This run uses the IHP SG13G2 PDK with a modified .lib file. The gates' delay, capacitance and power values were changed, so the results differ from those of the original IHP SG13G2. The other PDK files (.lef, .gds, wire RC) are unchanged.

`config.mk`:
```
export PLATFORM = ihp-sg13g2
export DESIGN_NAME = full_adder_cell_flat
export DESIGN_NICKNAME = d
export VERILOG_FILES = /design/src/rtl/full_adder_cell_if.sv /design/src/rtl/full_adder_cell.sv /design/src/flat_wrapper.sv
export SDC_FILE = /design/constraint.sdc
export NUM_CORES = 1
export LEC_CHECK = 0
export ABC_CLOCK_PERIOD_IN_PS = 1700
export BUFFER_PORTS_ARGS = -buffer_cell sg13g2_buf_2
export CELL_PAD_IN_SITES_DETAIL_PLACEMENT = 1
export CELL_PAD_IN_SITES_GLOBAL_PLACEMENT = 1
export CORE_AREA = 20 20 83 86
export CTS_CLUSTER_DIAMETER = 60
export DETAILED_ROUTE_END_ITERATION = 12
export DIE_AREA = 0 0 103 106
export LIB_FILES = /design/modified/sg13g2_stdcell_typ_1p20V_25C.lib
export MAX_ROUTING_LAYER = Metal4
export PLACE_DENSITY_LB_ADDON = 0.3
export SLEW_MARGIN = 20
export SYNTH_ARGS = -nofsm -noshare
export SYNTH_HDL_FRONTEND = slang
export SYNTH_SLANG_ARGS = --single-unit
```
`constraint.sdc`:
```
create_clock -name clk -period 1.7 [get_ports clk]
set_input_delay 0.34 -clock clk [delete_from_list [all_inputs] [get_ports clk]]
set_output_delay 0.34 -clock clk [all_outputs]
set_load 0.02 [all_outputs]
```
`src/rtl/full_adder_cell_if.sv`:
```
// Operand/result bundle for full_adder_cell.
// The master drives the operands and capture strobe; the slave (the adder)
// returns the registered sum, carry-out and result-valid flag.
interface full_adder_cell_if #(
  parameter int WIDTH = 1
) ();

  logic             in_valid;
  logic [WIDTH-1:0] a;
  logic [WIDTH-1:0] b;
  logic             c_in;
  logic [WIDTH-1:0] sum;
  logic             c_out;
  logic             out_valid;

  modport master (
    output in_valid,
    output a,
    output b,
    output c_in,
    input  sum,
    input  c_out,
    input  out_valid
  );

  modport slave (
    input  in_valid,
    input  a,
    input  b,
    input  c_in,
    output sum,
    output c_out,
    output out_valid
  );

endinterface

```
`src/rtl/full_adder_cell.sv`:
```
// Registered ripple-carry adder built from 1-bit full-adder cells.
// {c_out, sum} = a + b + c_in (unsigned, modulo 2^(WIDTH+1)), one cycle
// after in_valid is sampled high. With in_valid low the result registers
// hold and only out_valid drops. The carry chain is purely combinational
// into the result register, so there is no input-to-output path.
module full_adder_cell #(
  parameter int WIDTH = 1
) (
  input  logic               clk,
  input  logic               rst_n,
  full_adder_cell_if.slave   bus
);

  // One full-adder cell: sum bit.
  function automatic logic fa_sum(input logic x, input logic y, input logic ci);
    return x ^ y ^ ci;
  endfunction

  // One full-adder cell: carry to the next bit (majority of the three inputs).
  function automatic logic fa_carry(input logic x, input logic y, input logic ci);
    return (x & y) | (x & ci) | (y & ci);
  endfunction

  logic [WIDTH:0]   carry_p0;
  logic [WIDTH-1:0] sum_p0;

  logic [WIDTH-1:0] sum_p1;
  logic             cout_p1;
  logic             vld_p1;

  // ---- stage p0: ripple chain of full-adder cells, carry enters at bit 0 ----
  always_comb begin
    carry_p0    = '0;
    sum_p0      = '0;
    carry_p0[0] = bus.c_in;
    for (int i = 0; i < WIDTH; i++) begin
      sum_p0[i]     = fa_sum(bus.a[i], bus.b[i], carry_p0[i]);
      carry_p0[i+1] = fa_carry(bus.a[i], bus.b[i], carry_p0[i]);
    end
  end

  // ---- stage p1: result register, loads only on a valid capture ----
  always_ff @(posedge clk or negedge rst_n) begin
    if (!rst_n) begin
      sum_p1  <= '0;
      cout_p1 <= 1'b0;
      vld_p1  <= 1'b0;
    end else begin
      vld_p1 <= bus.in_valid;
      if (bus.in_valid) begin
        sum_p1  <= sum_p0;
        cout_p1 <= carry_p0[WIDTH];
      end
    end
  end

  assign bus.sum       = sum_p1;
  assign bus.c_out     = cout_p1;
  assign bus.out_valid = vld_p1;

endmodule

```
`src/flat_wrapper.sv`:
```
// flat-port wrapper written by rule: the top's interface ports become plain ports
module full_adder_cell_flat 
#(
  parameter int WIDTH = 1
)
  (clk, rst_n, bus_in_valid, bus_a, bus_b, bus_c_in, bus_sum, bus_c_out, bus_out_valid);
  full_adder_cell_if #(.WIDTH(WIDTH)) bus_i ();
  input  logic clk;
  input  logic rst_n;
  input wire logic [$bits(bus_i.in_valid)-1:0] bus_in_valid;
  input wire logic [$bits(bus_i.a)-1:0] bus_a;
  input wire logic [$bits(bus_i.b)-1:0] bus_b;
  input wire logic [$bits(bus_i.c_in)-1:0] bus_c_in;
  output wire logic [$bits(bus_i.sum)-1:0] bus_sum;
  output wire logic [$bits(bus_i.c_out)-1:0] bus_c_out;
  output wire logic [$bits(bus_i.out_valid)-1:0] bus_out_valid;
  assign bus_i.in_valid = bus_in_valid;
  assign bus_i.a = bus_a;
  assign bus_i.b = bus_b;
  assign bus_i.c_in = bus_c_in;
  assign bus_sum = bus_i.sum;
  assign bus_c_out = bus_i.c_out;
  assign bus_out_valid = bus_i.out_valid;
  full_adder_cell #(.WIDTH(WIDTH)) u_core (.clk(clk), .rst_n(rst_n), .bus(bus_i));
endmodule
```
`ihp-sg13g2_excerpts/config.mk`:
```
# Some lines of ihp-sg13g2/config.mk
# The design's config.mk overrides what is set with ?=.
export DONT_USE_CELLS += \
sg13g2_lgcp_1 \
sg13g2_sighold \
sg13g2_slgcp_1 \
sg13g2_dfrbp_2
export MIN_ROUTING_LAYER    ?= Metal2
export MAX_ROUTING_LAYER    ?= Metal5
```
`ihp-sg13g2_excerpts/tech.lef`:
```
# Some lines of ihp-sg13g2/lef/sg13g2_tech.lef
LAYER Metal1
  TYPE ROUTING ;
  DIRECTION HORIZONTAL ;
  PITCH 0.42 ;
  WIDTH 0.16 ;
END Metal1
LAYER Metal2
  TYPE ROUTING ;
  DIRECTION VERTICAL ;
  PITCH 0.48 ;
  WIDTH 0.20 ;
END Metal2
LAYER Metal3
  TYPE ROUTING ;
  DIRECTION HORIZONTAL ;
  PITCH 0.42 ;
  WIDTH 0.20 ;
END Metal3
LAYER Metal4
  TYPE ROUTING ;
  DIRECTION VERTICAL ;
  PITCH 0.48 ;
  WIDTH 0.20 ;
END Metal4
LAYER Metal5
  TYPE ROUTING ;
  DIRECTION HORIZONTAL ;
  PITCH 0.42 ;
  WIDTH 0.20 ;
END Metal5
# Some lines of ihp-sg13g2/lef/sg13g2_stdcell.lef
SITE CoreSite
  CLASS CORE ;
  SIZE 0.48 BY 3.78 ;
END CoreSite
```
`ihp-sg13g2_excerpts/setRC.tcl`:
```
# Some lines of ihp-sg13g2/setRC.tcl
# kohm/um and pF/um, for estimates until the routed wires are extracted.
set_layer_rc -layer Metal2 -resistance 2.53519E-03 -capacitance 1.69121E-04
set_layer_rc -layer Metal3 -resistance 1.54329E-03 -capacitance 1.82832E-04
set_layer_rc -layer Metal4 -resistance 6.31424E-04 -capacitance 1.66454E-04
set_layer_rc -layer Metal5 -resistance 6.84051E-04 -capacitance 8.57431E-05
set_wire_rc -signal -resistance 2.07259E-03 -capacitance 1.73072E-04
set_wire_rc -clock -resistance 2.48603E-03 -capacitance 1.44812E-04
```
`ihp-sg13g2_excerpts/modified/cells.lib`:
```
/* modified .lib (not the original values) */
/* An excerpt, not the whole library; the values are the modified ones that the flow read. Cells:
   for some kinds of gate, the type with the most total area after synthesis of the first run. Some
   cells of the worst setup path after layout of the first run are included. Some of that path's
   arcs have their delay table, with only the index points near the path's slews and loads. Further
   tables are examples, with their first few index points only. Everything else is left out. */
/* /design/modified/sg13g2_stdcell_typ_1p20V_25C.lib (modified) */
library (sg13g2_stdcell_typ_1p20V_25C) {
  delay_model : table_lookup;
  capacitive_load_unit (1,pf);
  leakage_power_unit : "1pW";
  time_unit : "1ns";
  voltage_unit : "1V";
  nom_voltage : 1.2;
  power_lut_template (POWER_7x7ds1) {
    variable_1 : input_transition_time;
    variable_2 : total_output_net_capacitance;
  }
  lu_table_template (TIMING_DELAY_7x7ds1) {
    variable_1 : input_net_transition;
    variable_2 : total_output_net_capacitance;
  }
  power_lut_template (passive_POWER_7x1ds1) {
    variable_1 : input_transition_time;
  }
  cell (sg13g2_a21oi_1) {
    area : 9.072;
    cell_leakage_power : 203.769;
    pin (Y) {
      direction : "output";
      function : "!((A1*A2)+B1)";
      timing () {
        related_pin : "A1";
        timing_sense : negative_unate;
        timing_type : combinational;
        cell_rise (TIMING_DELAY_7x7ds1) {
          index_1 ("0.0186, 0.0966, 0.174");
          index_2 ("0.001, 0.0234");
          values ( \
            "0.0478484, 0.182277", \
            "0.0741008, 0.215385", \
            "0.0884713, 0.243221" \
          );
        }
      }
    }
    pin (A1) {
      direction : "input";
      capacitance : 0.0029235;
      rise_capacitance : 0.00289634;
      fall_capacitance : 0.00295066;
    }
    pin (A2) {
      direction : "input";
      capacitance : 0.00295801;
      rise_capacitance : 0.00300295;
      fall_capacitance : 0.00291307;
    }
    pin (B1) {
      direction : "input";
      capacitance : 0.00279194;
      rise_capacitance : 0.00286034;
      fall_capacitance : 0.00272356;
    }
  }
  cell (sg13g2_buf_2) {
    area : 9.072;
    pin (X) {
      direction : "output";
      function : "A";
      timing () {
        related_pin : "A";
        timing_sense : positive_unate;
        timing_type : combinational;
        cell_rise (TIMING_DELAY_7x7ds1) {
          index_1 ("0.0186, 0.0966");
          index_2 ("0.001, 0.0468, 0.078");
          values ( \
            "0.0588717, 0.132512, 0.178465", \
            "0.0981838, 0.172959, 0.218862" \
          );
        }
      }
    }
    pin (A) {
      direction : "input";
      capacitance : 0.00240972;
      rise_capacitance : 0.00244996;
      fall_capacitance : 0.00236948;
    }
  }
  cell (sg13g2_dfrbpq_1) {
    area : 48.9888;
    cell_leakage_power : 1225.24;
    pin (Q) {
      direction : "output";
      function : "IQ";
      timing () {
        related_pin : "CLK";
        timing_sense : non_unate;
        timing_type : rising_edge;
        cell_rise (TIMING_DELAY_7x7ds1) {
          index_1 ("0.0186, 0.0966, 0.174");
          index_2 ("0.001, 0.0234, 0.039");
          values ( \
            "0.137555, 0.194969, 0.233087", \
            "0.170617, 0.228538, 0.266758", \
            "0.193206, 0.25102, 0.28923" \
          );
        }
      }
    }
    pin (CLK) {
      direction : "input";
      capacitance : 0.00238192;
      rise_capacitance : 0.00255364;
      fall_capacitance : 0.00218159;
      internal_power () {
        rise_power (passive_POWER_7x1ds1) {
          index_1 ("0.0186, 0.0966, 0.174");
          values ( \
            "0.00894791, 0.00863501, 0.00865639" \
          );
        }
      }
    }
    pin (D) {
      direction : "input";
      capacitance : 0.00122087;
      rise_capacitance : 0.0012122;
      fall_capacitance : 0.00122956;
    }
    pin (RESET_B) {
      direction : "input";
      capacitance : 0.00437453;
      rise_capacitance : 0.00438307;
      fall_capacitance : 0.00436741;
    }
    ff (IQ,IQN) {
      clear : "RESET_B'";
      clocked_on : "CLK";
      next_state : "D";
    }
  }
  cell (sg13g2_mux2_1) {
    area : 18.144;
    cell_leakage_power : 315.314;
    pin (X) {
      direction : "output";
      function : "(!S*A0)+(S*A1)";
      timing () {
        related_pin : "A0";
        timing_sense : positive_unate;
        timing_type : combinational;
        cell_rise (TIMING_DELAY_7x7ds1) {
          index_1 ("0.0186, 0.0966");
          index_2 ("0.001, 0.0234");
          values ( \
            "0.0863164, 0.163473", \
            "0.125117, 0.202637" \
          );
        }
      }
      internal_power () {
        related_pin : "S";
        rise_power (POWER_7x7ds1) {
          index_1 ("0.0186, 0.0966");
          index_2 ("0.001, 0.0234");
          values ( \
            "0.0107106, 0.0111597", \
            "0.0106028, 0.0110291" \
          );
        }
      }
    }
    pin (A0) {
      direction : "input";
      capacitance : 0.0020298;
      rise_capacitance : 0.0020608;
      fall_capacitance : 0.0019988;
    }
    pin (A1) {
      direction : "input";
      capacitance : 0.00210577;
      rise_capacitance : 0.00213664;
      fall_capacitance : 0.00207489;
    }
    pin (S) {
      direction : "input";
      capacitance : 0.00368673;
      rise_capacitance : 0.00372051;
      fall_capacitance : 0.00365294;
    }
  }
  cell (sg13g2_nand2b_1) {
    area : 9.072;
    cell_leakage_power : 262.381;
    pin (Y) {
      direction : "output";
      function : "!(!A_N*B)";
      timing () {
        related_pin : "A_N";
        timing_sense : positive_unate;
        timing_type : combinational;
        cell_rise (TIMING_DELAY_7x7ds1) {
          index_1 ("0.0186, 0.0966, 0.174");
          index_2 ("0.001, 0.0234");
          values ( \
            "0.0656333, 0.148129", \
            "0.107656, 0.190871", \
            "0.134159, 0.218135" \
          );
        }
      }
    }
    pin (A_N) {
      direction : "input";
      capacitance : 0.00208523;
      rise_capacitance : 0.00211305;
      fall_capacitance : 0.0020574;
    }
    pin (B) {
      direction : "input";
      capacitance : 0.00281359;
      rise_capacitance : 0.00292365;
      fall_capacitance : 0.00270355;
    }
  }
  cell (sg13g2_o21ai_1) {
    area : 9.072;
    cell_leakage_power : 335.596;
    pin (Y) {
      direction : "output";
      function : "!((A1+A2)*B1)";
      timing () {
        related_pin : "A1";
        timing_sense : negative_unate;
        timing_type : combinational;
        cell_rise (TIMING_DELAY_7x7ds1) {
          index_1 ("0.0186, 0.0966, 0.174");
          index_2 ("0.001, 0.0234, 0.039");
          values ( \
            "0.0761993, 0.254935, 0.377322", \
            "0.108697, 0.291876, 0.414586", \
            "0.129828, 0.323492, 0.446651" \
          );
        }
      }
    }
    pin (A1) {
      direction : "input";
      capacitance : 0.00289953;
      rise_capacitance : 0.00297919;
      fall_capacitance : 0.00281987;
    }
    pin (A2) {
      direction : "input";
      capacitance : 0.00287292;
      rise_capacitance : 0.00303368;
      fall_capacitance : 0.00271215;
    }
    pin (B1) {
      direction : "input";
      capacitance : 0.00276028;
      rise_capacitance : 0.00283767;
      fall_capacitance : 0.00268289;
    }
  }
  cell (sg13g2_xnor2_1) {
    area : 14.5152;
    cell_leakage_power : 292.15;
    pin (Y) {
      direction : "output";
      function : "!(A^B)";
      timing () {
        related_pin : "A";
        timing_sense : non_unate;
        timing_type : combinational;
        cell_rise (TIMING_DELAY_7x7ds1) {
          index_1 ("0.0186, 0.0966, 0.174");
          index_2 ("0.001, 0.0234");
          values ( \
            "0.0647314, 0.221834", \
            "0.097506, 0.260114", \
            "0.117866, 0.293177" \
          );
        }
      }
      internal_power () {
        related_pin : "B";
        rise_power (POWER_7x7ds1) {
          index_1 ("0.0186, 0.0966, 0.174");
          index_2 ("0.001, 0.0234");
          values ( \
            "0.00715919, 0.00712944", \
            "0.00685572, 0.00699761", \
            "0.00686075, 0.00701015" \
          );
        }
      }
    }
    pin (A) {
      direction : "input";
      capacitance : 0.00584666;
      rise_capacitance : 0.00588118;
      fall_capacitance : 0.00581214;
    }
    pin (B) {
      direction : "input";
      capacitance : 0.00529184;
      rise_capacitance : 0.00531399;
      fall_capacitance : 0.00526969;
    }
  }
}
```
The following results are with the modified .lib, not the original.
After elaboration in Yosys (flattened, before gate mapping). Cells that the tools add are included.

Bitwise gates (word level): 7.

Operators by type and width (count): bitwise AND 1 bit (3); bitwise OR 1 bit (2); XOR 1 bit (2).

Register bits after elaboration: 3. Input bits: 6. Output and inout bits: 3. Word-level logic and storage cells: 10.

Logic depth before layout (Yosys ltp). Gate-level depths: netlist of the first run.

Word-level depth: 3. Depth in mapped cells: 3. Gate-level depth less buffers: 3.

Least setup slack after synthesis of the first run. OpenSTA, ideal clock, no wires.

Path kind: input-to-reg. From: input port bus_c_in. To: register u_core.sum_p1, in the netlist u_core.bus.sum. Setup time: 0.108 ns. Data arrival time: 0.668 ns. Required time: 1.592 ns. Path slack: 0.923 ns. Stages on the path: 3. Buffers on the path: 0. Path through: xnor2_1 > xnor2_1 > mux2_1.

Longest elaborated chain between the ends: 1.

Ends and longest elaborated chain: start, declared (RTL line flat_wrapper.sv:13) `input wire logic [$bits(bus_i.c_in)-1:0] bus_c_in;`; XOR 1 bit (RTL line full_adder_cell.sv:16) `return x ^ y ^ ci;`; end signal, assigned (RTL line full_adder_cell.sv:51) `sum_p1 <= sum_p0;`; end, declared (RTL line full_adder_cell.sv:27) `logic [WIDTH-1:0] sum_p1;`.

Every way passes these cells. A chain may end at the register's enable or synchronous reset.

Worst setup path in the final report of the first run.
From: register u_core.cout_p1, in the netlist u_core.bus.c_out. To: output port bus_c_out.

RTL lines: start, declared (RTL line full_adder_cell.sv:28) `logic cout_p1;`; start signal, assigned (RTL line full_adder_cell.sv:52) `cout_p1 <= carry_p0[WIDTH];`; end, declared (RTL line flat_wrapper.sv:15) `output wire logic [$bits(bus_i.c_out)-1:0] bus_c_out;`.

No word-level cell between the ends.

Cells and area after synthesis of the first run, for the excerpt's cell types.
Instances and area: dfrbpq_1 (count 3, area of all instances 147.0 µm²); xnor2_1 (count 2, area of all instances 29.0 µm²); mux2_1 (count 1, area of all instances 18.1 µm²); o21ai_1 (count 2, area of all instances 18.1 µm²); a21oi_1 (count 1, area of all instances 9.1 µm²); nand2b_1 (count 1, area of all instances 9.1 µm²); total (count 10, area of all instances 230.4 µm²).

Cell delays on the worst setup path of the routed design of the first run. Extracted parasitics: loads include the wires, and delays are computed at the effective capacitance, not at the whole load.

Path kind: reg-to-output. Launch clock arrival: 0.1423 ns.

Arcs: dfrbpq_1 (pins CLK -> Q, transitions rise -> rise, input wire delay 0.0000 ns, slew at the input 0.0320 ns, fanout 2, output load 0.0106 pF, cell delay 0.1679 ns, arrival at the output 0.3102 ns); buf_2 (pins A -> X, transitions rise -> rise, input wire delay 0.0001 ns, slew at the input 0.0461 ns, fanout 1, output load 0.0240 pF, cell delay 0.1098 ns, arrival at the output 0.4200 ns).

Data arrival time: 0.4204 ns. Required time: 1.3600 ns. Path slack: 0.9396 ns.

The following results are with the modified .lib, not the original.
==> metrics.txt, run 1 <==
Distinct cells, synth=6; Worst path slowest cell=dfrbpq_1; Worst Path Max Fanout=2; Initial DRC Count=7; post-synthesis cell count=10; Worst setup SP type=register; n_diodes=0; Die Area=10900 um2; post_cts resized=0; Slowest Stage Delay on Critical Path=0.17 ns; vias in the first global route=138; GRT busiest layer=Metal3; fin crit share=44.7%; layout cell share with drive strength beyond 1=54.5%; Total Routing Usage GR=1.41%; largest net degree at the start of global routing=5; Worst Path Buf+Inv=1; Rows=16; Least-Margin Pin Slew=0.0928 ns; core box area=around 3800 um2; Setup crit end kind=output port; PwrDens=536 nW/um2; GP Congestion=0.660; HP Class=register to register; Avg WL per Cell=27.8 um; Top-Level Pins=9; cts-stage hold buffer count=0; Die Height=between 100 and 150 um; P&R area growth vs syn=47.2%; Die X=around 100 um; CP Data Arrival Time=0.42 ns; vias=119; crit-path cells=buf_2; Antenna Nets Post-Route=0; initial antenna violation count=0; Final Hold Slack=approximately 0.29 ns; Tap Count=0; Avg Inst Size Synth=23.0 um2; count of final setup violators=0; CTS Sinks=3; first-pass GRT wire length=892 um; Worst-Skew Late Latency=0.14 ns; Worst-path clk slew=around 0.030 ns; Max Buffers Root-to-Sink=2; drt first pass iters=2; Metal3 global-route usage=2.63%; setup bufs post-CTS=0; Rel. slew slack=between 90 and 100%; dpl ws=between 0.7 and 0.8 ns; Crit Path Category=register to output port; CP required=1.36 ns; Seq/Total Area, Yosys=between 60% and 70%; max_cap viols=0; CTS tree=built; Metal4 Use GR=0%; setup ws final=0.940 ns; number of H-tree levels=1; max-fanout violation count=0; Synth warnings=1; Initial Util=6.11%; Finished Core Util=8.99%; status=completed; fin nets=29; CTS root buf=buf_2; Final Critical Period=0.760 ns; critical path's top delay family=flip-flops; Setup TNS=0 ns; Residual DRC=0; TritonCTS buffer count=3; DR vias/cell=5.41; Syn Std Cell Area=230 um2; Leak Pwr=between 400 and 500 nW; Setup Skew=0 ns; VDD IR max=0.000653 V; GRT Metal2 Usage=~1.1%; I/O Buffers=8; Fillers=296; FF+latch count, synth=3; aggregate global routing overflow=0; max-slew violations=0; Fin. Hold Viols=0; Routed WL=611 um; Tot Pwr=about 180 uW; fmax=1320 MHz; RSZ-0062 raised after global routing=no; syn nets=16
## worst paths after layout
path | from | end | slack, ns | cells after the start
worst max-delay path | u_core.bus.c_out | bus_c_out | 0.94 | 1
worst min-delay path | u_core.bus.c_out | u_core.bus.c_out | 0.29 | 2
worst max register to register | u_core.bus.c_out | u_core.bus.c_out | 1.30 | 2
worst min register to register | u_core.bus.c_out | u_core.bus.c_out | 0.29 | 2
max in group asynchronous | rst_n | u_core.bus.sum | 1.31 | 1
min in group asynchronous | rst_n | u_core.bus.c_out | 0.37 | 1
## report_power, final
group / switching (mW) / total (mW) / internal [mW]
clock network: 0.0222 / 0.0699 / 0.0473
logic: 0.0125 / 0.0254 / 0.0130
registers: 0.00232 / 0.0865 / 0.0842
total: 0.0370 / 0.182 / 0.144
## per-stage QoR
stage          cells  cell area, um2
2_1_floorplan     10             230
3_3_place_gp      18             303
3_5_place_dp      18             303
4_1_cts           22             339
5_1_grt           22             339
6_report          22             339
## flip-flops by register name (all words and copies together), names as in the netlist
signal                count
u_core.bus.c_out          1
u_core.bus.sum            1
u_core.bus.out_valid      1
## cell usage in the layout, fill, tap and decap left out
master	count
dfrbpq_1	3
a21oi_1	1
o21ai_1	2
nand2b_1	1
buf_2	12
mux2_1	1
xnor2_1	2
## area by class of cell
type	count	area (um2)	area share [%]
repair buffers	8	72.6	21.4
flip-flops and latches	3	147	43.3
multi-input cells	7	83.5	24.6
clock buffers	4	36.3	10.7
## Yosys cell counts, drive strengths merged
cell	number	area (um2)
xnor2	2	29.0
nand2b	1	9.07
a21oi	1	9.07
dfrbpq	3	147
o21ai	2	18.1
mux2	1	18.1
## metal layers
metal	part of all wire [%]	wire length (um)
Metal4	0	0
Metal2	18	111
Metal5	0	0
Metal3	82	500
## cells by family after synthesis
kind of cell	synth area share, %
multiplexers	7.87
flip-flops	63.8
AND/OR/NAND/NOR	3.94
AO/OA/AOI/OAI	11.8
XOR/XNOR	12.6
Power figures use the tool's default switching activity.
==> run 2: changes to the inputs <==
Settings changed: ABC_CLOCK_PERIOD_IN_PS 1700 to 800.
Clock period 1.7 ns to 0.8 ns, I/O delays scaled along.
The following results are with the modified .lib, not the original.
==> run 2 against run 1 <==
Net effect: sequential power up 110%; non-clock buffer count unchanged; routed wire length up 2.6%; final cell count unchanged; worst hold slack worse by 0.15 ns; clock power up 110%; core utilization unchanged; flip-flop and latch count unchanged; first-iteration DRC count up 29%; sequential share of layout area unchanged; worst setup slack worse by 0.72 ns; die area unchanged; critical path type unchanged; largest cell class unchanged.
==> metrics.txt, run 2 (synthesis gave the netlist of run 1 again) <==
PwrDens=1140 nW/um2 (was 536 nW/um2); Worst-Skew Late Latency=0.14 ns (about the same); Antenna Nets Post-Route=0 (unchanged); Sw Pwr=78.4 uW (was 37.0 uW); aggregate global routing overflow=0 (unchanged); Initial DRC Count=9 (was 7); HP Class=input port to register (was register to register); max_cap viols=0 (unchanged); Worst-path clk slew=0.03 ns (about the same); Worst Path Buf+Inv=1 (unchanged); core box area=3770 um2 (unchanged); Die Area=10900 um2 (unchanged); Fin. Hold Viols=0 (unchanged); Avg WL per Cell=28.5 um (was 27.8 um); Setup Skew=0 ns (unchanged); Setup TNS=0 ns (unchanged); layout cell share with drive strength beyond 1=54.5% (unchanged); Final Critical Period=approximately 0.58 ns; post_cts resized=0 (unchanged); n_diodes=0 (unchanged); max-slew violations=0 (unchanged); critical path's top delay family=flip-flops (unchanged); vias in the first global route=153 (was 138); vias=125 (was 119); Setup crit end kind=output port (unchanged); fin crit share=a little under three quarters; RSZ-0062 raised after global routing=no (unchanged); max-fanout violation count=0 (unchanged); crit-path cells=buf_2 (unchanged); fmax=roughly 1700 MHz; Leak Pwr=424 nW (was 422 nW); most frequent cells in the layout=buf_2, dfrbpq_1, xnor2_1, o21ai_1 (unchanged); fin nets=29 (unchanged); status=completed (unchanged); cts-stage hold buffer count=0 (unchanged); sequential power share=47.6% (about the same); Clk network pwr share=38.4% (was 38.5%); internal power=307 uW (was 144 uW); first-pass GRT wire length=921 um (was 892 um); DR vias/cell=5.68 (was 5.41); Residual DRC=0 (unchanged); I/O Buffers=8 (unchanged); CP Data Arrival Time=0.42 ns (about the same); Rows=16 (unchanged); Max Buffers Root-to-Sink=2 (unchanged); CTS Sinks=3 (unchanged); Crit Path Category=register to output port (unchanged); Worst path slowest cell=dfrbpq_1 (unchanged); CTS tree=built (unchanged); CTS root buf=buf_2 (unchanged); Tot Pwr=386 uW (was 182 uW); Routed WL=627 um (was 611 um); GP Congestion=0.659 (was 0.660); Worst Path Max Fanout=2 (unchanged); P&R area growth vs syn=47.2% (unchanged); drt first pass iters=2 (unchanged); setup bufs post-CTS=0 (unchanged); initial antenna violation count=0 (unchanged); Least-Margin Pin Slew=0.0947 ns (was 0.0928 ns); Logic pwr share=14.1% (was 14.0%); Slowest Stage Delay on Critical Path=0.17 ns (about the same); TritonCTS buffer count=3 (unchanged); Worst setup SP type=register (unchanged); CP required=0.64 ns (was 1.36 ns); Die X=103 um (unchanged); Total Routing Usage GR=1.42% (was 1.41%); Initial Util=6.11% (unchanged); Tap Count=0 (unchanged); Rel. slew slack=96.2% (was 96.3%); most common cell after layout, fill and taps aside=buf_2 (unchanged); VDD IR max=0.00218 V (was 0.000653 V); count of final setup violators=0 (unchanged); Die Height=106 um (unchanged); largest net degree at the start of global routing=5 (unchanged); switching share of power=20.3% (about the same); Top-Level Pins=9 (unchanged); number of H-tree levels=1 (unchanged)
==> run 2: path summary, 6_finish.rpt <==
check / start / end / slack [ns] / cells after the start
worst max register to register: u_core.bus.c_out / u_core.bus.c_out / 0.41 / 2
worst min-delay path: bus_in_valid / u_core.bus.out_valid / 0.13 / 1
worst min register to register: u_core.bus.c_out / u_core.bus.c_out / 0.29 / 2
max in group asynchronous: rst_n / u_core.bus.out_valid / 0.58 / 1
min in group asynchronous: rst_n / u_core.bus.c_out / 0.19 / 1
worst max-delay path: u_core.bus.c_out / bus_c_out / 0.22 / 1
==> run 2: through the flow <==
step / utilization [%] / setup WS [ns] / cells / instance area, um2 / hold slack, ns
floorplan: - / 0.203 / 10 / 230 / 0.188
global route: 8.99 / 0.183 / 22 / 339 / 0.121
global placement: 8.03 / 0.0777 / 18 / 303 / 0.278
detailed placement: 8.03 / 0.0761 / 18 / 303 / 0.276
CTS: 8.99 / 0.213 / 22 / 339 / 0.126
finish: 8.99 / 0.224 / 22 / 339 / 0.135
==> run 2: power groups by stage <==
stage / logic [mW] / clock network, mW / registers, mW
6_report: 0.0543 / 0.148 / 0.184
5_1_grt: 0.0601 / 0.164 / 0.186
3_5_place_dp: 0.0555 / 0 / 0.185
2_1_floorplan: 0.0153 / 0 / 0.194
3_3_place_gp: 0.0547 / 0 / 0.186
4_1_cts: 0.0556 / 0.153 / 0.184
==> run 2: final cells by class <==
type / instances / area (um2)
Clock buffer: 4 / 36.3
Sequential cell: 3 / 147
Multi-Input combinational cell: 7 / 83.5
Fill cell: 293 / 3430
Timing Repair Buffer: 8 / 72.6
==> run 2: metal layers <==
layer	vias to the layer above	share of wire (%)	GRT usage, %	routed length [um]
Metal4	0	0	0	0
Metal5	-	0	-	0
Metal2	65	16	0.828	98
Metal3	0	84	2.86	528
Metal1	60	-	-	-
==> run 3: changes to the inputs <==
Settings changed: ABC_AREA from default to 1.
The following results are with the modified .lib, not the original.
==> run 3 against run 2 <==
Net effect: sequential power decreased by 4%; critical endpoint is now bus_sum; core utilization increased by 1.5 points; critical path depth unchanged; routed wire length rose by 3.2%; register-to-register slack got worse by 0.04 ns.
==> metrics.txt, run 3 <==
status=completed (unchanged); Worst Path Buf+Inv=1 (unchanged); max-fanout violation count=0 (unchanged); WHS Path Cells=1 (unchanged); Worst-path clk slew=0.03 ns (about the same); CP Data Arrival Time=0.41 ns (was 0.42 ns); Synth top cells by count=nor2_1, dfrbpq_1, inv_2 (was dfrbpq_1, o21ai_1, xnor2_1); CP required=0.64 ns (about the same); CTS root buf=buf_2 (unchanged); setup bufs post-CTS=0 (unchanged); initial antenna violation count=0 (unchanged); Synth Flop Type=dfrbpq_1 (unchanged); Synth warnings=1 (unchanged); R2R cell count=3 (was 2); CTS tree=built (unchanged); GP Congestion=0.600 (was 0.659); VDD IR max=0.000258 V (was 0.00218 V); crit-path cells=buf_2 (unchanged); Setup TNS=0 ns (unchanged); vias=151 (was 125); R2R Path Start=u_core.bus.sum (was u_core.bus.c_out); Least-Margin Pin Slew=0.103 ns (was 0.0947 ns); DP Wirelength=approximately 550 um; Sw Pwr=76.6 uW (was 78.4 uW); Metal2 WL=327 um (was 98 um); max-slew violations=0 (unchanged); Initial Util=7.64% (was 6.11%); Routed WL=647 um (was 627 um); DR vias/cell=4.87 (was 5.68); post_cts resized=0 (unchanged); Final Hold Slack=0.119 ns (was 0.135 ns); most frequent cells in the layout=buf_2, nor2_1, inv_2, dfrbpq_1 (was buf_2, dfrbpq_1, xnor2_1, o21ai_1); Avg Inst Size Synth=15.2 um2 (was 23.0 um2); Setup crit end=bus_sum (was bus_c_out); Residual DRC=0 (unchanged); Setup Skew=0 ns (unchanged); Total Routing Usage GR=1.38% (was 1.42%); CTS Sinks=3 (unchanged); core box area=3770 um2 (unchanged); vias in the first global route=180 (was 153); Distinct cells, synth=9 (was 6); PwrDens=950 nW/um2 (was 1140 nW/um2); sequential power share=46.5% (was 47.6%); Rel. slew slack=95.9% (was 96.2%); Max Buffers Root-to-Sink=2 (unchanged); fmax=1760 MHz (was 1740 MHz); Worst path slowest cell=dfrbpq_1 (unchanged); fin nets=38 (was 29); Die Height=106 um (unchanged); flop2flop setup slack=0.37 ns (was 0.41 ns); aggregate global routing overflow=0 (unchanged); HP Class=input port to register (unchanged); Setup crit end kind=output port (unchanged); most frequent cell after synthesis=nor2_1 (was dfrbpq_1); Metal3 wire length=320 um (was 528 um); Logic pwr share=14.6% (was 14.1%); Finished Core Util=10.5% (was 8.99%); internal power=300 uW (was 307 uW); TritonCTS buffer count=3 (unchanged); Top-Level Pins=9 (unchanged); wire length on Metal4=0 um (unchanged); Crit Path Category=register to output port (unchanged); Rows=16 (unchanged); largest net degree at the start of global routing=4 (was 5); RSZ-0062 raised after global routing=no (unchanged); Tot Pwr=377 uW (was 386 uW); max_cap viols=0 (unchanged); Worst-Skew Late Latency=0.14 ns (about the same); n_diodes=0 (unchanged); count of final setup violators=0 (unchanged); Die Area=10900 um2 (unchanged); Worst setup SP type=register (unchanged); first-pass GRT wire length=986 um (was 921 um); Avg WL per Cell=20.9 um (was 28.5 um); syn nets=25 (was 16); post-synth top area share=50.9% (was 63.8%); cts-stage hold buffer count=0 (unchanged); Initial DRC Count=5 (was 9); Antenna Nets Post-Route=0 (unchanged); number of H-tree levels=1 (unchanged); Synth area leaders=dfrbpq_1, nor2_1, nor2b_2 (was dfrbpq_1, xnor2_1, mux2_1); Clk network pwr share=38.9% (was 38.4%); Final Critical Period=0.568 ns (was 0.576 ns); most common cell after layout, fill and taps aside=buf_2 (unchanged); FF-to-FF End=u_core.bus.sum (was u_core.bus.c_out); Worst Path Max Fanout=2 (unchanged); Tap Count=0 (unchanged); drt first pass iters=2 (unchanged); switching share of power=20.3% (about the same); Leak Pwr=410 nW (was 424 nW); Worst path depth=1 (unchanged); P&R area growth vs syn=37.7% (was 47.2%); Syn Std Cell Area=288 um2 (was 230 um2); Seq/Total Area, Yosys=50.9% (was 63.8%); FF+latch count, synth=3 (unchanged); layout cell share with drive strength beyond 1=61.3% (was 54.5%); Slowest Stage Delay on Critical Path=0.16 ns (was 0.17 ns); worst setup path start=u_core.bus.sum (was u_core.bus.c_out); area leader, netlist=dfrbpq_1 (unchanged); fin crit share=71.1% (was 72.0%); I/O Buffers=8 (unchanged); critical path's top delay family=flip-flops (unchanged); post-synthesis cell count=19 (was 10); Fin. Hold Viols=0 (unchanged); Die X=103 um (unchanged)
run 3: cell types whose count changed after synthesis:
cell	previous run	this run
nor3_1	0	2
o21ai_1	2	0
inv_1	0	2
nor2_1	0	4
nor3_2	0	1
nand2b_1	1	0
nor2_2	0	1
xnor2_1	2	0
nor2b_2	0	2
mux2_1	1	0
inv_2	0	3
run 3: how the worst min path moves through the flow:
| stage | endpoint | start | slack [ns] |
|---|---|---|---|
| 2_1_floorplan | u_core.bus.out_valid | bus_in_valid | 0.19 |
| 4_1_cts | u_core.bus.out_valid | bus_in_valid | 0.12 |
| 3_5_place_dp | u_core.bus.out_valid | bus_in_valid | 0.27 |
| 6_report | u_core.bus.out_valid | bus_in_valid | 0.12 |
| 3_3_place_gp | u_core.bus.out_valid | bus_in_valid | 0.27 |
| 5_1_grt | u_core.bus.out_valid | bus_in_valid | 0.10 |
run 3: power by group through the flow:
stage / clock network (mW) / logic, mW / registers, mW
finish: 0.147 / 0.0550 / 0.176
global route: 0.163 / 0.0613 / 0.177
CTS: 0.150 / 0.0566 / 0.176
detailed placement: 0 / 0.0564 / 0.177
global placement: 0 / 0.0561 / 0.177
floorplan: 0 / 0.0226 / 0.184
run 3: cells by family (layout without fill, tap and decap cells):
kind of cell / after synthesis / count (layout) / synth area share (%)
buffers and inverters: 5 / 17 / 11.3
DFF: 3 / 3 / 50.9
and+or+nand+nor: 10 / 10 / 34.6
AOI/OAI and AO/OA: 1 / 1 / 3.14
run 3: stage by stage:
step                      cells  worst slack (ns)  area, um2
final                        31             0.232        397
after global placement       27             0.194        361
after CTS                    31             0.220        397
after floorplan              19             0.302        288
after detailed placement     27             0.188        361
after global routing         31             0.198        397
run 3: metal layers:
layer   up-vias  GRT usage (%)  share of wire [%]
Metal4        0              0                  0
Metal1       82              -                  -
Metal3        0           1.71                 49
Metal2       69           2.30                 51
Metal5        -              -                  0
run 3: area by class of cell:
cell class	instances	area, um2
fill	301	3380
sequential	3	147
multi-input combinational	11	109
timing repair buffer	8	72.6
clock buffer	4	36.3
inverter	5	32.7
